## config.mk

```make
export PLATFORM = ihp-sg13g2
export DESIGN_NAME = cpu_run_ctrl
export DESIGN_NICKNAME = d
export VERILOG_FILES = /design/src/rtl/cpu_run_ctrl.sv
export SDC_FILE = /design/constraint.sdc
export NUM_CORES = 1
export LEC_CHECK = 0
export ABC_AREA = 1
export BUFFER_PORTS_ARGS = -buffer_cell sg13g2_buf_4
export CORE_AREA = 17 17 117 120
export DETAILED_ROUTE_END_ITERATION = 12
export DIE_AREA = 0 0 134 137
export PLACE_DENSITY = 0.74
export SLEW_MARGIN = 0
export SYNTH_ARGS = -nofsm -noshare
export SYNTH_HDL_FRONTEND = slang
export SYNTH_SLANG_ARGS = --single-unit
export TNS_END_PERCENT = 30
```

## constraint.sdc

```tcl
create_clock -name clk -period 2.6 [get_ports clk]
set_clock_uncertainty 0.05 [all_clocks]
set_input_delay 0.52 -clock clk [delete_from_list [all_inputs] [get_ports clk]]
set_output_delay 0.52 -clock clk [all_outputs]
set_load 0.005 [all_outputs]
```

## src/rtl/cpu_run_ctrl.sv

```systemverilog
// cpu_run_ctrl: run sequencer for the MIPS core (reset, start, pause, abort, watchdog)
//
// Ports:
//   clk          system clock, rising edge
//   rst_n        asynchronous active-low reset
//   start        one-cycle run request, ignored while busy
//   hold         level, pauses the core while running
//   abort        one-cycle request to end the run (honoured in HOLD_RST and RUN)
//   cpu_stopped  core reports it has halted
//   cpu_rst_n    active-low reset to the core
//   cpu_run      core clock-enable
//   busy         high from accepted start until done drops
//   done         one-cycle completion pulse
//   status       00 halted, 01 aborted, 10 watchdog
//   cycle_count  cycles cpu_run was high in the current/last run (saturating)
//
// Build option: define CPU_RUN_WATCHDOG_EN to enable the WDOG_LIMIT watchdog.
module cpu_run_ctrl #(
    parameter int CYCLE_W    = 32,
    parameter int RST_CYCLES = 4,
    parameter int WDOG_LIMIT = 1000000
) (
    input  logic               clk,
    input  logic               rst_n,
    input  logic               start,
    input  logic               hold,
    input  logic               abort,
    input  logic               cpu_stopped,
    output logic               cpu_rst_n,
    output logic               cpu_run,
    output logic               busy,
    output logic               done,
    output logic [1:0]         status,
    output logic [CYCLE_W-1:0] cycle_count
);
    typedef enum logic [1:0] {IDLE, HOLD_RST, RUN, DONE} state_t;

    localparam logic [1:0] ST_HALT  = 2'b00;
    localparam logic [1:0] ST_ABORT = 2'b01;
    localparam logic [1:0] ST_WDOG  = 2'b10;

    state_t             state;
    logic [7:0]         rcnt;
    logic [CYCLE_W-1:0] cnt_inc;
    logic               sat;
    logic               wdog_hit;

    assign cnt_inc = cycle_count + 1'b1;
    assign sat     = &cycle_count;

`ifdef CPU_RUN_WATCHDOG_EN
    // Fires on the edge where the count would reach the limit, so the final value equals it.
    assign wdog_hit = cpu_run && !sat && (cnt_inc == CYCLE_W'(WDOG_LIMIT));
`else
    logic unused_wdog_limit;
    assign unused_wdog_limit = |WDOG_LIMIT;
    assign wdog_hit = 1'b0;
`endif

    always_ff @(posedge clk or negedge rst_n) begin
        if (!rst_n) begin
            state       <= IDLE;
            rcnt        <= '0;
            cpu_rst_n   <= 1'b0;
            cpu_run     <= 1'b0;
            busy        <= 1'b0;
            done        <= 1'b0;
            status      <= ST_HALT;
            cycle_count <= '0;
        end else begin
            done <= 1'b0;
            case (state)
                IDLE: if (start) begin
                    state       <= HOLD_RST;
                    busy        <= 1'b1;
                    cpu_rst_n   <= 1'b0;
                    cpu_run     <= 1'b0;
                    status      <= ST_HALT;
                    cycle_count <= '0;
                    rcnt        <= 8'(RST_CYCLES);
                end
                HOLD_RST: begin
                    // An abort here leaves the core held in reset.
                    if (abort) begin
                        state  <= DONE;
                        done   <= 1'b1;
                        status <= ST_ABORT;
                    end else if (rcnt == 8'd1) begin
                        state     <= RUN;
                        cpu_rst_n <= 1'b1;
                        cpu_run   <= 1'b1;
                    end else begin
                        rcnt <= rcnt - 8'd1;
                    end
                end
                RUN: begin
                    // The cycle in which an exit is sampled still counts if the core ran.
                    if (cpu_run && !sat)
                        cycle_count <= cnt_inc;
                    if (abort || cpu_stopped || wdog_hit) begin
                        state   <= DONE;
                        done    <= 1'b1;
                        cpu_run <= 1'b0;
                        status  <= abort ? ST_ABORT : cpu_stopped ? ST_HALT : ST_WDOG;
                    end else begin
                        cpu_run <= !hold;
                    end
                end
                default: begin
                    state <= IDLE;
                    busy  <= 1'b0;
                end
            endcase
        end
    end
endmodule

```

### Word level (Yosys, flattened, before mapping)

Cells that the tools add are included.

* word-level logic and storage cells: 68
* input bits: 6
* register bits after elaboration: 48

* add/sub/neg operators: 2
* bitwise gates (word level): 1
* mux-type cells: 29
* reduce and logical (&&, ||, !) cells: 17
* equality and inequality tests: 11

Operator list (number)
* 32-bit 2-to-1 mux: 2
* 32-bit case mux with 2 select lines: 1
* 32-bit by 1-bit adder with 32-bit output (second input constant): 1
* 32-bit AND reduction: 1
* 8-bit 2-to-1 mux: 3
* 2-bit 2-to-1 mux: 9
* 8-bit case mux with 2 select lines: 1
* 4-bit AND reduction: 4
* 2-bit inequality test (second input constant): 7
* 2-bit case mux with 3 select lines: 2
* 8-bit by 1-bit equality test with 1-bit output (second input constant): 1
* 8-bit by 1-bit subtractor with 8-bit output (second input constant): 1
* 1-bit 2-to-1 mux: 7
* 1-bit case mux with 2 select lines: 3
* 3-bit AND reduction: 2
* 2-bit nonzero test: 2
* 3-bit inequality test (second input constant): 1
* 1-bit case mux with 3 select lines: 1
* 3-bit nonzero test: 1
* 2-bit by 1-bit equality test with 1-bit output (second input constant): 1
* 2-bit equality test (second input constant): 1
* 1-bit zero test: 2
* 2-bit zero test: 1
* 2-bit AND reduction: 1
* 4 further kinds: 4

### Depth between registers and ports, before layout

Gate-level depths: netlist of the first run.

* depth in word-level cells: 5
* gate-level depth with buffers: 18

### Worst setup path before layout of the first run

Ideal clock, no wire load.

* kind: register to register
* start point: register cycle_count[0]
* end point: register cycle_count[23]
* period minus slack after synthesis: 2.620 ns
* data arrival time: 2.450 ns
* required time: 2.431 ns
* path buffers: 1
* setup slack: -0.020 ns
* stages on the path, launching flop included: 19
* cell sequence: dfrbpq_1 nand2_2 nor3_2 nand4_1 nor3_2 nand4_1 nor3_2 nand4_1 nor3_2 nand4_1 nor3_2 nand4_1 nor3_2 nand4_1 nand2_2 nand2_2 buf_2 nand2_1 nand2_1

* longest elaborated chain between the ends: 5
* elaborated cells between the ends (all ways): 8
* classes of those cells: add/sub (1); eq/ne (1); mux (2); reduce/logical (4)

Ends and longest elaborated chain
* from (decl): line 34 `output logic [CYCLE_W-1:0] cycle_count`
* from (signal assigned): line 99 `cycle_count <= cnt_inc;`
* branches (longest 5 deep; another with 32-bit by 1-bit adder with 32-bit output)

Parallel ways; which one is timed is not known. The select of a mux whose other input is x is not followed.
A chain may end at the register's enable or synchronous reset.

### Worst setup path after layout of the first run

* start point: register cycle_count[1]
* end point: register cycle_count[28]

The elaborated chain is that of the path after synthesis.

==> results of run 1 <==
cells by family (layout without fill, tap and decap cells):
family,count (synthesis),count (layout),share of synthesized area (%)
compound gates,25,25,4.985
xor+xnor,1,1,0.3000
buf+inv,61,158,7.537
flops,48,48,48.59
simple gates,225,225,38.58
layer usage:
metal	part of all wire (%)	track usage [%]	vias up
Metal1	-	-	1394
Metal2	54	16.50	1128
Metal3	43	10.84	52
Metal4	2.5	0	2
Metal5	0.078	0	-
worst max path at each step:
stage	from	end	slack [ps]	cells past startpoint
after detailed placement	cycle_count[1]$_DFFE_PN0P_	cycle_count[21]$_DFFE_PN0P_	2	18
after floorplan	cycle_count[0]$_DFFE_PN0P_	cycle_count[23]$_DFFE_PN0P_	-20	18
after CTS	cycle_count[1]$_DFFE_PN0P_	cycle_count[21]$_DFFE_PN0P_	30	18
after global routing	cycle_count[1]$_DFFE_PN0P_	cycle_count[28]$_DFFE_PN0P_	-270	20
after global placement	cycle_count[1]$_DFFE_PN0P_	cycle_count[16]$_DFFE_PN0P_	130	18
final	cycle_count[1]$_DFFE_PN0P_	cycle_count[28]$_DFFE_PN0P_	20	20
registers in the layout (all words and copies together) (netlist names):
register	count
cycle_count	32
rcnt	8
state	2
status	2
busy	1
cpu_rst_n	1
cpu_run	1
done	1
through the flow:
| step | setup WS [ps] | std cells | total power [uW] | hold WS [ps] | util (%) |
|---|---|---|---|---|---|
| floorplan | -19.51 | 360 | 1552 | 214.9 | - |
| CTS | 33.35 | 438 | 2034 | 254.5 | 59.16 |
| detailed placement | 2.036 | 428 | 1748 | 233.1 | 57.75 |
| global placement | 125.1 | 428 | 1735 | 222.3 | 57.75 |
| global route | -267.2 | 457 | 2272 | 266.3 | 61.98 |
| finish | 19.48 | 457 | 2151 | 244.0 | 61.98 |
Yosys cell counts:
cell	n	area, um2
dfrbpq_1	48	2351
o21ai_1	8	72.58
nor2_1	50	362.9
nor3_2	6	97.98
nor2b_1	4	36.29
a21o_1	3	38.10
nand4_1	6	65.32
a21oi_1	12	108.9
nand3_1	34	308.4
and2_1	1	9.072
nor3_1	34	308.4
nand2_1	83	602.4
inv_1	49	266.7
buf_2	6	54.43
nand3b_1	1	12.70
a22oi_1	2	21.70
xnor2_1	1	14.52
buf_1	6	43.55
nand2b_1	1	9.072
nor4_1	2	21.77
nand2_2	3	32.66
power by group:
part | total, uW | switching, uW | internal (uW)
registers | 1200 | 52.3 | 1150
logic | 665 | 387 | 278
clock network | 286 | 158 | 127
total | 2150 | 597 | 1550
worst reg2reg max path, stage delays in order (launching register included):
cell and delay (ps):
dfrbpq_1 190, nand2_2 70, nor3_2 100, nand4_1 190
nor3_2 140, nand4_1 150, nor3_2 110, nand4_1 150
nor3_2 110, nand4_1 170, nor3_2 120, nand4_1 170
nor3_2 120, nand4_1 160, nand2_2 100, nand2_2 70
buf_4 90, buf_1 70, buf_1 60, nand2_1 40
nand2_1 50
area by class of cell:
class                      instances  area share (%)
multi-input combinational        251           35.55
sequential                        48           38.85
inverter                          49           4.406
timing repair buffer             100           19.03
clock buffer                       9           2.158
timing repair:
| action | in CTS | in global routing |
|---|---|---|
| endpoints found under the setup margin | 6 | 32 |
| pin swaps | 0 | 2 |
| setup buffers | 1 | 20 |
| cloned | 0 | 0 |
| gates resized for setup | 0 | 24 |
==> impl_metrics.toml, run 1 <==
[sta]
slew_headroom_pct = 87.31
fin_setup_tns_ps = 0
drv_fanout = 0
tightest_slew_ps = 318.2
fmax_mhz = 387.5
setup_viol_count_final = 0
period_needed_ps = 2581
rsz0062_at_grt = "true"
hold_viol_final = 0
finalCritPeriodShare_pct = 99.25
slew_violations = 0

[routing]
route.detailed.wl_per_inst_um = 19.75
totalWireLength_um = 9028
vias = 2576
vias_per_cell = 5.637
final_antenna_net_count = 0
wl_metal3_um = 3887
wl_metal4_um = 226
dr.pass1.iters = 4
wl_metal2_um = 4908
drc = 0
drt_iter0_markers = 145

[finish]
antennaDiodeCount = 0
multi_input_area_um2 = 2152
final_common_cell = "nand2_1"
nets = 465
fillers = 533
area_growth_syn_to_layout_pct = 25.08
layout_common_cells = "nand2_1 (75), buf_4 (54), nor2_1 (50)"
final-seq-area_um2 = 2351
stdcell_area_um2 = 6053
layout-drive-gt1-share_pct = 17.07

[setup_path]
worstRegToRegCells = 20
slowest_stage = "dfrbpq_1"
slowest_delay_ps = 190
worst-path-buf-inv = 3
crit_chain = "nand2_2 -> nor3_2 -> nand4_1 -> nor3_2 -> nand4_1 -> nor3_2 -> nand4_1 -> nor3_2 -> nand4_1 -> nor3_2 -> nand4_1 -> nor3_2 -> nand4_1 -> nand2_2 -> nand2_2 -> buf_4 -> buf_1 -> buf_1 -> nand2_1 -> nand2_1"
worstSetupPathType = "flip-flop to flip-flop"
worstReg2RegStart = "cycle_count[1]$_DFFE_PN0P_"
critical-path-top-delay-family = "simple AND/OR/NAND/NOR gates"
reg2reg_slack_ps = 20
crit_path_end_kind = "flip-flop"
cp_max_fo = 5
required_ps = 2680
cp_data_arrival_time_ps = 2660
start_kind = "flip-flop"
timing.rr.end = "cycle_count[28]$_DFFE_PN0P_"

[placed_design]
placed_cell_area_um2 = 5639
gp_congestion = 0.5038
io_buffers = 43
dp_hpwl_um = 6748

[floorplanning]
coreArea_um2 = 9765
ios = 44
fp.dieW_um = 134
initial_core_util_pct = 49.55
die_y_um = 137
die_area_um2 = 18360
fp-row-count = 26
nWellTaps = 0

[clock_network]
numCtsBuffers = 9
clock_sinks = 48
htreeDepth = 3
clock_path_buffers = 2
ctsHoldBuffers = 0
cts_tree = "built"
clk_latency_ps = 240
cts-root-buf = "buf_4"
path_clk_slew_ps = 50

[global_routing]
overflow = 0
grt_usage_pct = 6.701
grt_pass1_wl_um = 14120
grt_pass1_vias = 2420
antenna_found_initial = 0
grt_max_degree = 9

[synthesis]
syn_area_um2 = 4839
ys_seq_area_share_pct = 48.59
synth_fp_nets = 366
synth_area_per_cell_um2 = 13.44
syn_inst = 360
yosysUniqueCellTypes = 21
synth_warnings = 1
ys_ff_latch = 48

[pwr]
peakVddDrop_uv = 7346
p_leak_uw = 0.2639
power_density_nw_per_um2 = 355.4

[hold_path]
hp-class = "flip-flop to flip-flop"
min_path_cells = 1
min_to = "status[1]$_DFFE_PN0P_"
holdCritStartpoint = "status[1]$_DFFE_PN0P_"

[status]
status = "finished clean"

[run]
maxCapViolations = 0
Note: power is estimated with default switching activity, not from simulation.
==> run 2, diff against run 1 <==
--- a/config.mk
+++ b/config.mk
@@ -11,6 +11,7 @@
 export DETAILED_ROUTE_END_ITERATION = 12
 export DIE_AREA = 0 0 134 137
 export PLACE_DENSITY = 0.74
+export SETUP_SLACK_MARGIN = 0.15
 export SLEW_MARGIN = 0
 export SYNTH_ARGS = -nofsm -noshare
 export SYNTH_HDL_FRONTEND = slang
==> run 2 against run 1 <==
Against the previous run:
- clock power rose by 15%
- via count fell by 0.50%
- design area fell by 0.12%
- largest cell class unchanged
- critical path depth fell by 1
- global-route usage rose by 0.26 points
- sequential power barely moved
- die area did not move
- maximum frequency rose by 3.8%
- sequential cell count did not move
- total power fell by 0.51%
==> impl_metrics.toml, run 2 (synthesis results as in run 1) <==
[floorplanning]
ios = 44
fp-row-count = 26
die_area_um2 = 18360
fp.dieW_um = 134
coreArea_um2 = 9765
die_y_um = 137
initial_core_util_pct = 49.55
nWellTaps = 0

[sta]
hold_viol_final = 0
rsz0062_at_grt = "true"
slew_violations = 0
finalCritPeriodShare_pct = 95.62
layout_setup_ws_ps = 113.9
drv_fanout = 0
setup_viol_count_final = 0
timing.hold.ws_ps = 240.5
fin_setup_tns_ps = 0
slew_headroom_pct = 90.08
period_needed_ps = 2486
tightest_slew_ps = 248.7
fmax_mhz = 402.2

[placed_design]
dpl_worst_slack_ps = -12.56
dp_cells = 426
dp_hpwl_um = 6941
gp_congestion = 0.4643
io_buffers = 43

[global_routing]
overflow = 0
grt_usage_pct = 6.964
antenna_found_initial = 0
use_metal2_pct = 18.33
grt_busiest_layer = "Metal2"
grtUsagemetal4_pct = 0.07409
grt_max_degree = 9
metal3_usage_pct = 10.27
grt_pass1_vias = 2539
grt_pass1_wl_um = 14920

[routing]
totalWireLength_um = 9096
drt_iter0_markers = 182
final_antenna_net_count = 0
route.detailed.wl_per_inst_um = 19.73
dr.pass1.iters = 4
wl_metal2_um = 4948
wl_metal3_um = 3646
vias = 2563
vias_per_cell = 5.560
drc = 0
wl_metal4_um = 501

[pwr]
peakVddDrop_uv = 3597
power_density_nw_per_um2 = 354.0
power.total_uw = 2140
p_leak_uw = 0.2601

[clock_network]
cts_tree = "built"
numCtsBuffers = 9
clock_path_buffers = 2
clk_latency_ps = 230
clock_sinks = 48
ctsHoldBuffers = 0
path_clk_slew_ps = 50
cts-root-buf = "buf_4"
htreeDepth = 3

[finish]
finalNonFillerCells = 461
final_common_cell = "nand2_1"
nets = 462
largest_reg_flops = 32
layout_common_cells = "nand2_1 (74), buf_4 (55), nor2_1 (50), buf_1 (50), inv_1 (48)"
antennaDiodeCount = 0
largest_register = "cycle_count"
reg_top3 = "cycle_count (32), rcnt (8)"
layout-drive-gt1-share_pct = 18.66
area_growth_syn_to_layout_pct = 24.93

[setup_path]
cp_max_fo = 5
required_ps = 2660
reg2reg_slack_ps = 110
crit_path_end_kind = "flip-flop"
worstRegToRegCells = 19
worstReg2RegStart = "cycle_count[1]$_DFFE_PN0P_"
start_kind = "flip-flop"
worstSetupPathType = "flip-flop to flip-flop"
timing.rr.end = "cycle_count[30]$_DFFE_PN0P_"
cp_data_arrival_time_ps = 2540

[hold_path]
min_to = "status[1]$_DFFE_PN0P_"
holdCritStartpoint = "status[1]$_DFFE_PN0P_"
min_path_cells = 1
hp-class = "flip-flop to flip-flop"

[run]
maxCapViolations = 0

[status]
status = "finished clean"
run 2: cell count changes in the layout (fill, tap and decap cells not counted):
cell / change
buf_8: -4
dfrbpq_1: -4
inv_2: +1
dfrbpq_2: +4
nand2_2: +1
inv_1: -1
buf_2: +5
buf_4: +1
buf_1: +2
nand2_1: -1
run 2: timing repair:
item                       4_1_cts  5_1_grt
setup endpoints to repair       31       32
setup buffers                   14        5
hold endpoints to repair         0        0
gates resized for setup         10        6
pin swaps                        1        1
run 2: metal layers:
metal | up-vias | part of all wire, %
Metal1 | 1391 | -
Metal2 | 1080 | 54
Metal3 | 92 | 40
Metal4 | 0 | 5.5
Metal5 | - | 0
run 2: how the worst max path moves through the flow:
stage / end / slack (ps) / from / cells after the start
6_report: cycle_count[30]$_DFFE_PN0P_ / 110 / cycle_count[1]$_DFFE_PN0P_ / 19
5_1_grt: cycle_count[30]$_DFFE_PN0P_ / -130 / cycle_count[1]$_DFFE_PN0P_ / 19
4_1_cts: cycle_count[7]$_DFFE_PN0P_ / 160 / cycle_count[1]$_DFFE_PN0P_ / 19
3_5_place_dp: cycle_count[1]$_DFFE_PN0P_ / -10 / cycle_count[3]$_DFFE_PN0P_ / 18
3_3_place_gp: cycle_count[1]$_DFFE_PN0P_ / 100 / cycle_count[3]$_DFFE_PN0P_ / 18
2_1_floorplan: cycle_count[2]$_DFFE_PN0P_ / -10 / cycle_count[1]$_DFFE_PN0P_ / 18
run 2: layout make-up:
class	instances	area (um2)
fillers	549	3720
flip-flops and latches	48	2359
multi-input cells	251	2156
repair buffers	97	1081
inverters	49	268.5
clock buffers	16	181.4
run 2: worst max-delay path: stages, from the launching register on:
cell and delay (ps):
dfrbpq_2 200, nand2_2 60, nor3_2 90, nand4_1 160, nor3_2 110, nand4_1 160, nor3_2 110, nand4_1 150
nor3_2 110, nand4_1 150, nor3_2 110, nand4_1 150, nor3_2 120, nand4_1 160, nand2_2 100, nand2_2 100
buf_1 100, buf_2 90, nand2_1 50, nand2_1 60
run 2: power by group:
| group | internal [uW] | total, uW | switching (uW) |
|---|---|---|---|
| Sequential | 1150 | 1200 | 54.2 |
| Clock | 158 | 328 | 171 |
| Combinational | 224 | 608 | 385 |
run 2: per-stage QoR:
stage,util [%],cell area (um2)
global placement,57.97,5661
global route,61.91,6046
CTS,61.26,5982
finish,61.91,6046
detailed placement,57.97,5661
floorplan,-,4890
==> run 3, diff against run 2 <==
--- a/config.mk
+++ b/config.mk
@@ -7,10 +7,9 @@
 export LEC_CHECK = 0
 export ABC_AREA = 1
 export BUFFER_PORTS_ARGS = -buffer_cell sg13g2_buf_4
-export CORE_AREA = 17 17 117 120
+export CORE_AREA = 17 17 155 158
 export DETAILED_ROUTE_END_ITERATION = 12
-export DIE_AREA = 0 0 134 137
-export PLACE_DENSITY = 0.74
+export DIE_AREA = 0 0 172 175
 export SETUP_SLACK_MARGIN = 0.15
 export SLEW_MARGIN = 0
 export SYNTH_ARGS = -nofsm -noshare
==> run 3 against run 2 <==
Against the previous run:
- the flow now finishes with violations (negative setup slack)
- critical path depth grew 5
- clock power shrank 1%
- sequential power is essentially flat
- non-clock buffer count grew 18
- hold slack lost 5.7 ps
- design area grew 2.9%
- via count grew 3.4%
- die area grew 64%
- largest cell class unchanged
==> impl_metrics.toml, run 3 (synthesis results as in run 1) <==
[status]
status = "finished with violations"
violations = "negative setup slack"

[global_routing]
antenna_found_initial = 0
grt_usage_pct = 4.568
overflow = 0
grt_max_degree = 9
grt_pass1_wl_um = 16060
grt_pass1_vias = 2620

[sta]
tightest_slew_ps = 290.0
slew_headroom_pct = 88.43
fmax_mhz = 380.6
finalCritPeriodShare_pct = 101.1
setup_viol_count_final = 1
drv_fanout = 0
rsz0062_at_grt = "true"
period_needed_ps = 2628
layout_setup_ws_ps = -27.57
fin_setup_tns_ps = -27.57
hold_viol_final = 0
slew_violations = 0

[setup_path]
startpoint = "cycle_count[1]$_DFFE_PN0P_"
timing.rr.end = "cycle_count[31]$_DFFE_PN0P_"
reg2reg_slack_ps = -30
start_kind = "flip-flop"
cp_data_arrival_time_ps = 2700
crit_path_end_kind = "flip-flop"
worstRegToRegCells = 24
required_ps = 2680
worstReg2RegStart = "cycle_count[1]$_DFFE_PN0P_"
cp_max_fo = 3
worstSetupPathType = "flip-flop to flip-flop"
critPathCapture = "cycle_count[31]$_DFFE_PN0P_"

[routing]
vias = 2651
vias_per_cell = 5.534
drt_iter0_markers = 200
route.detailed.wl_per_inst_um = 21.18
dr.pass1.iters = 4
drc = 0
final_antenna_net_count = 0
totalWireLength_um = 10150

[clock_network]
cts-root-buf = "buf_4"
cts_tree = "built"
clk_latency_ps = 240
numCtsBuffers = 9
path_clk_slew_ps = 50
clock_path_buffers = 2
clock_sinks = 48
htreeDepth = 3

[hold_path]
hp-class = "flip-flop to flip-flop"
holdCritStartpoint = "status[1]$_DFFE_PN0P_"
min_path_cells = 1

[floorplanning]
fp-row-count = 36
fp.dieW_um = 172
initial_core_util_pct = 25.90
die_y_um = 175
die_area_um2 = 30100
nWellTaps = 0
coreArea_um2 = 18680
ios = 44

[finish]
final_common_cell = "nand2_1"
layout_common_cells = "nand2_1 (68), buf_1 (67), buf_4 (54)"
layout-drive-gt1-share_pct = 20.67
largest_register = "cycle_count"
antennaDiodeCount = 0
largest_reg_flops = 32
nets = 480
area_growth_syn_to_layout_pct = 28.57
post-route-util_pct = 33.30
reg_top3 = "cycle_count (32), rcnt (8)"

[run]
maxCapViolations = 0

[pwr]
power.total_uw = 2150
peakVddDrop_uv = 3507
cellInternalPower_uw = 1548
comb_power_share_pct = 29.1
p_leak_uw = 0.7999
power_density_nw_per_um2 = 345.6
swShare_pct = 27.95
power.clock.fraction_pct = 15.1
p_seq_share_pct = 55.9
p_sw_uw = 601.1

[placed_design]
io_buffers = 43
gp_congestion = 0.4699
dp_hpwl_um = 7479
==> run 3: changes by cell type in the layout (fill, tap and decap cells not counted) <==
cell	change
buf_1	+17
nand2_1	-6
nand2_2	+6
nor2_1	-3
nor2_2	+3
buf_2	+2
nor3_1	-2
nor3_2	+2
buf_4	-1
inv_1	-1
inv_2	+1
==> run 3: worst max-delay path: stages (launching register included) <==
cell and delay (ps):
dfrbpq_2 200, nand2_2 70, nor3_2 90, nand4_1 160
nor3_2 120, nand4_1 110, buf_2 110, nor3_2 80
nand4_1 150, nor3_2 110, nand4_1 130, buf_1 110
nor3_2 90, nand4_1 150, nor3_2 110, nand4_1 150
buf_1 110, buf_2 70, buf_1 60, buf_1 60
buf_1 70, nand2_2 40, nor2_2 40, nand2_2 40
nand2_2 40
==> run 3: metrics by stage <==
step	hold slack, ps	instance area (um2)	worst slack [ps]	std cells
CTS	240.2	6073	69.94	469
floorplan	214.9	4890	-14.12	360
global route	253.0	6222	-272.4	479
finish	234.7	6222	-27.57	479
detailed placement	228.0	5663	23.37	427
global placement	220.7	5663	152.1	427
==> run 3: repair_timing <==
action	4_1_cts	5_1_grt
pin swaps	0	2
hold buffers	0	0
setup buffers	26	10
endpoints found under the setup margin	31	32
gates resized for setup	11	18
==> run 3: area by class of cell <==
type / count / area (um2)
fill: 1262 / 12460
sequential: 48 / 2359
multi-input combinational: 251 / 2203
timing repair buffer: 115 / 1208
inverter: 49 / 270.3
clock buffer: 16 / 181.4
==> run 3: worst min-delay path by stage <==
stage	endpoint
floorplan	status[1]$_DFFE_PN0P_
global placement	status[1]$_DFFE_PN0P_
detailed placement	status[1]$_DFFE_PN0P_
CTS	status[1]$_DFFE_PN0P_
global route	status[1]$_DFFE_PN0P_
finish	status[1]$_DFFE_PN0P_
==> run 3: per-layer routing <==
metal / GRT usage [%] / part of all wire (%) / up-vias / wire length [um]
Metal1: - / - / 1428 / -
Metal2: 11.32 / 52 / 1156 / 5312
Metal3: 7.304 / 44 / 67 / 4491
Metal4: 0.01465 / 3.4 / 0 / 340
Metal5: 0 / 0 / - / 0
==> run 3: power by group through the flow <==
stage / clock network (uW) / logic [uW] / registers, uW
detailed placement: 0 / 537 / 1220
CTS: 337 / 594 / 1200
global route: 366 / 702 / 1210
floorplan: 0 / 371 / 1210
global placement: 0 / 530 / 1220
finish: 324 / 625 / 1200
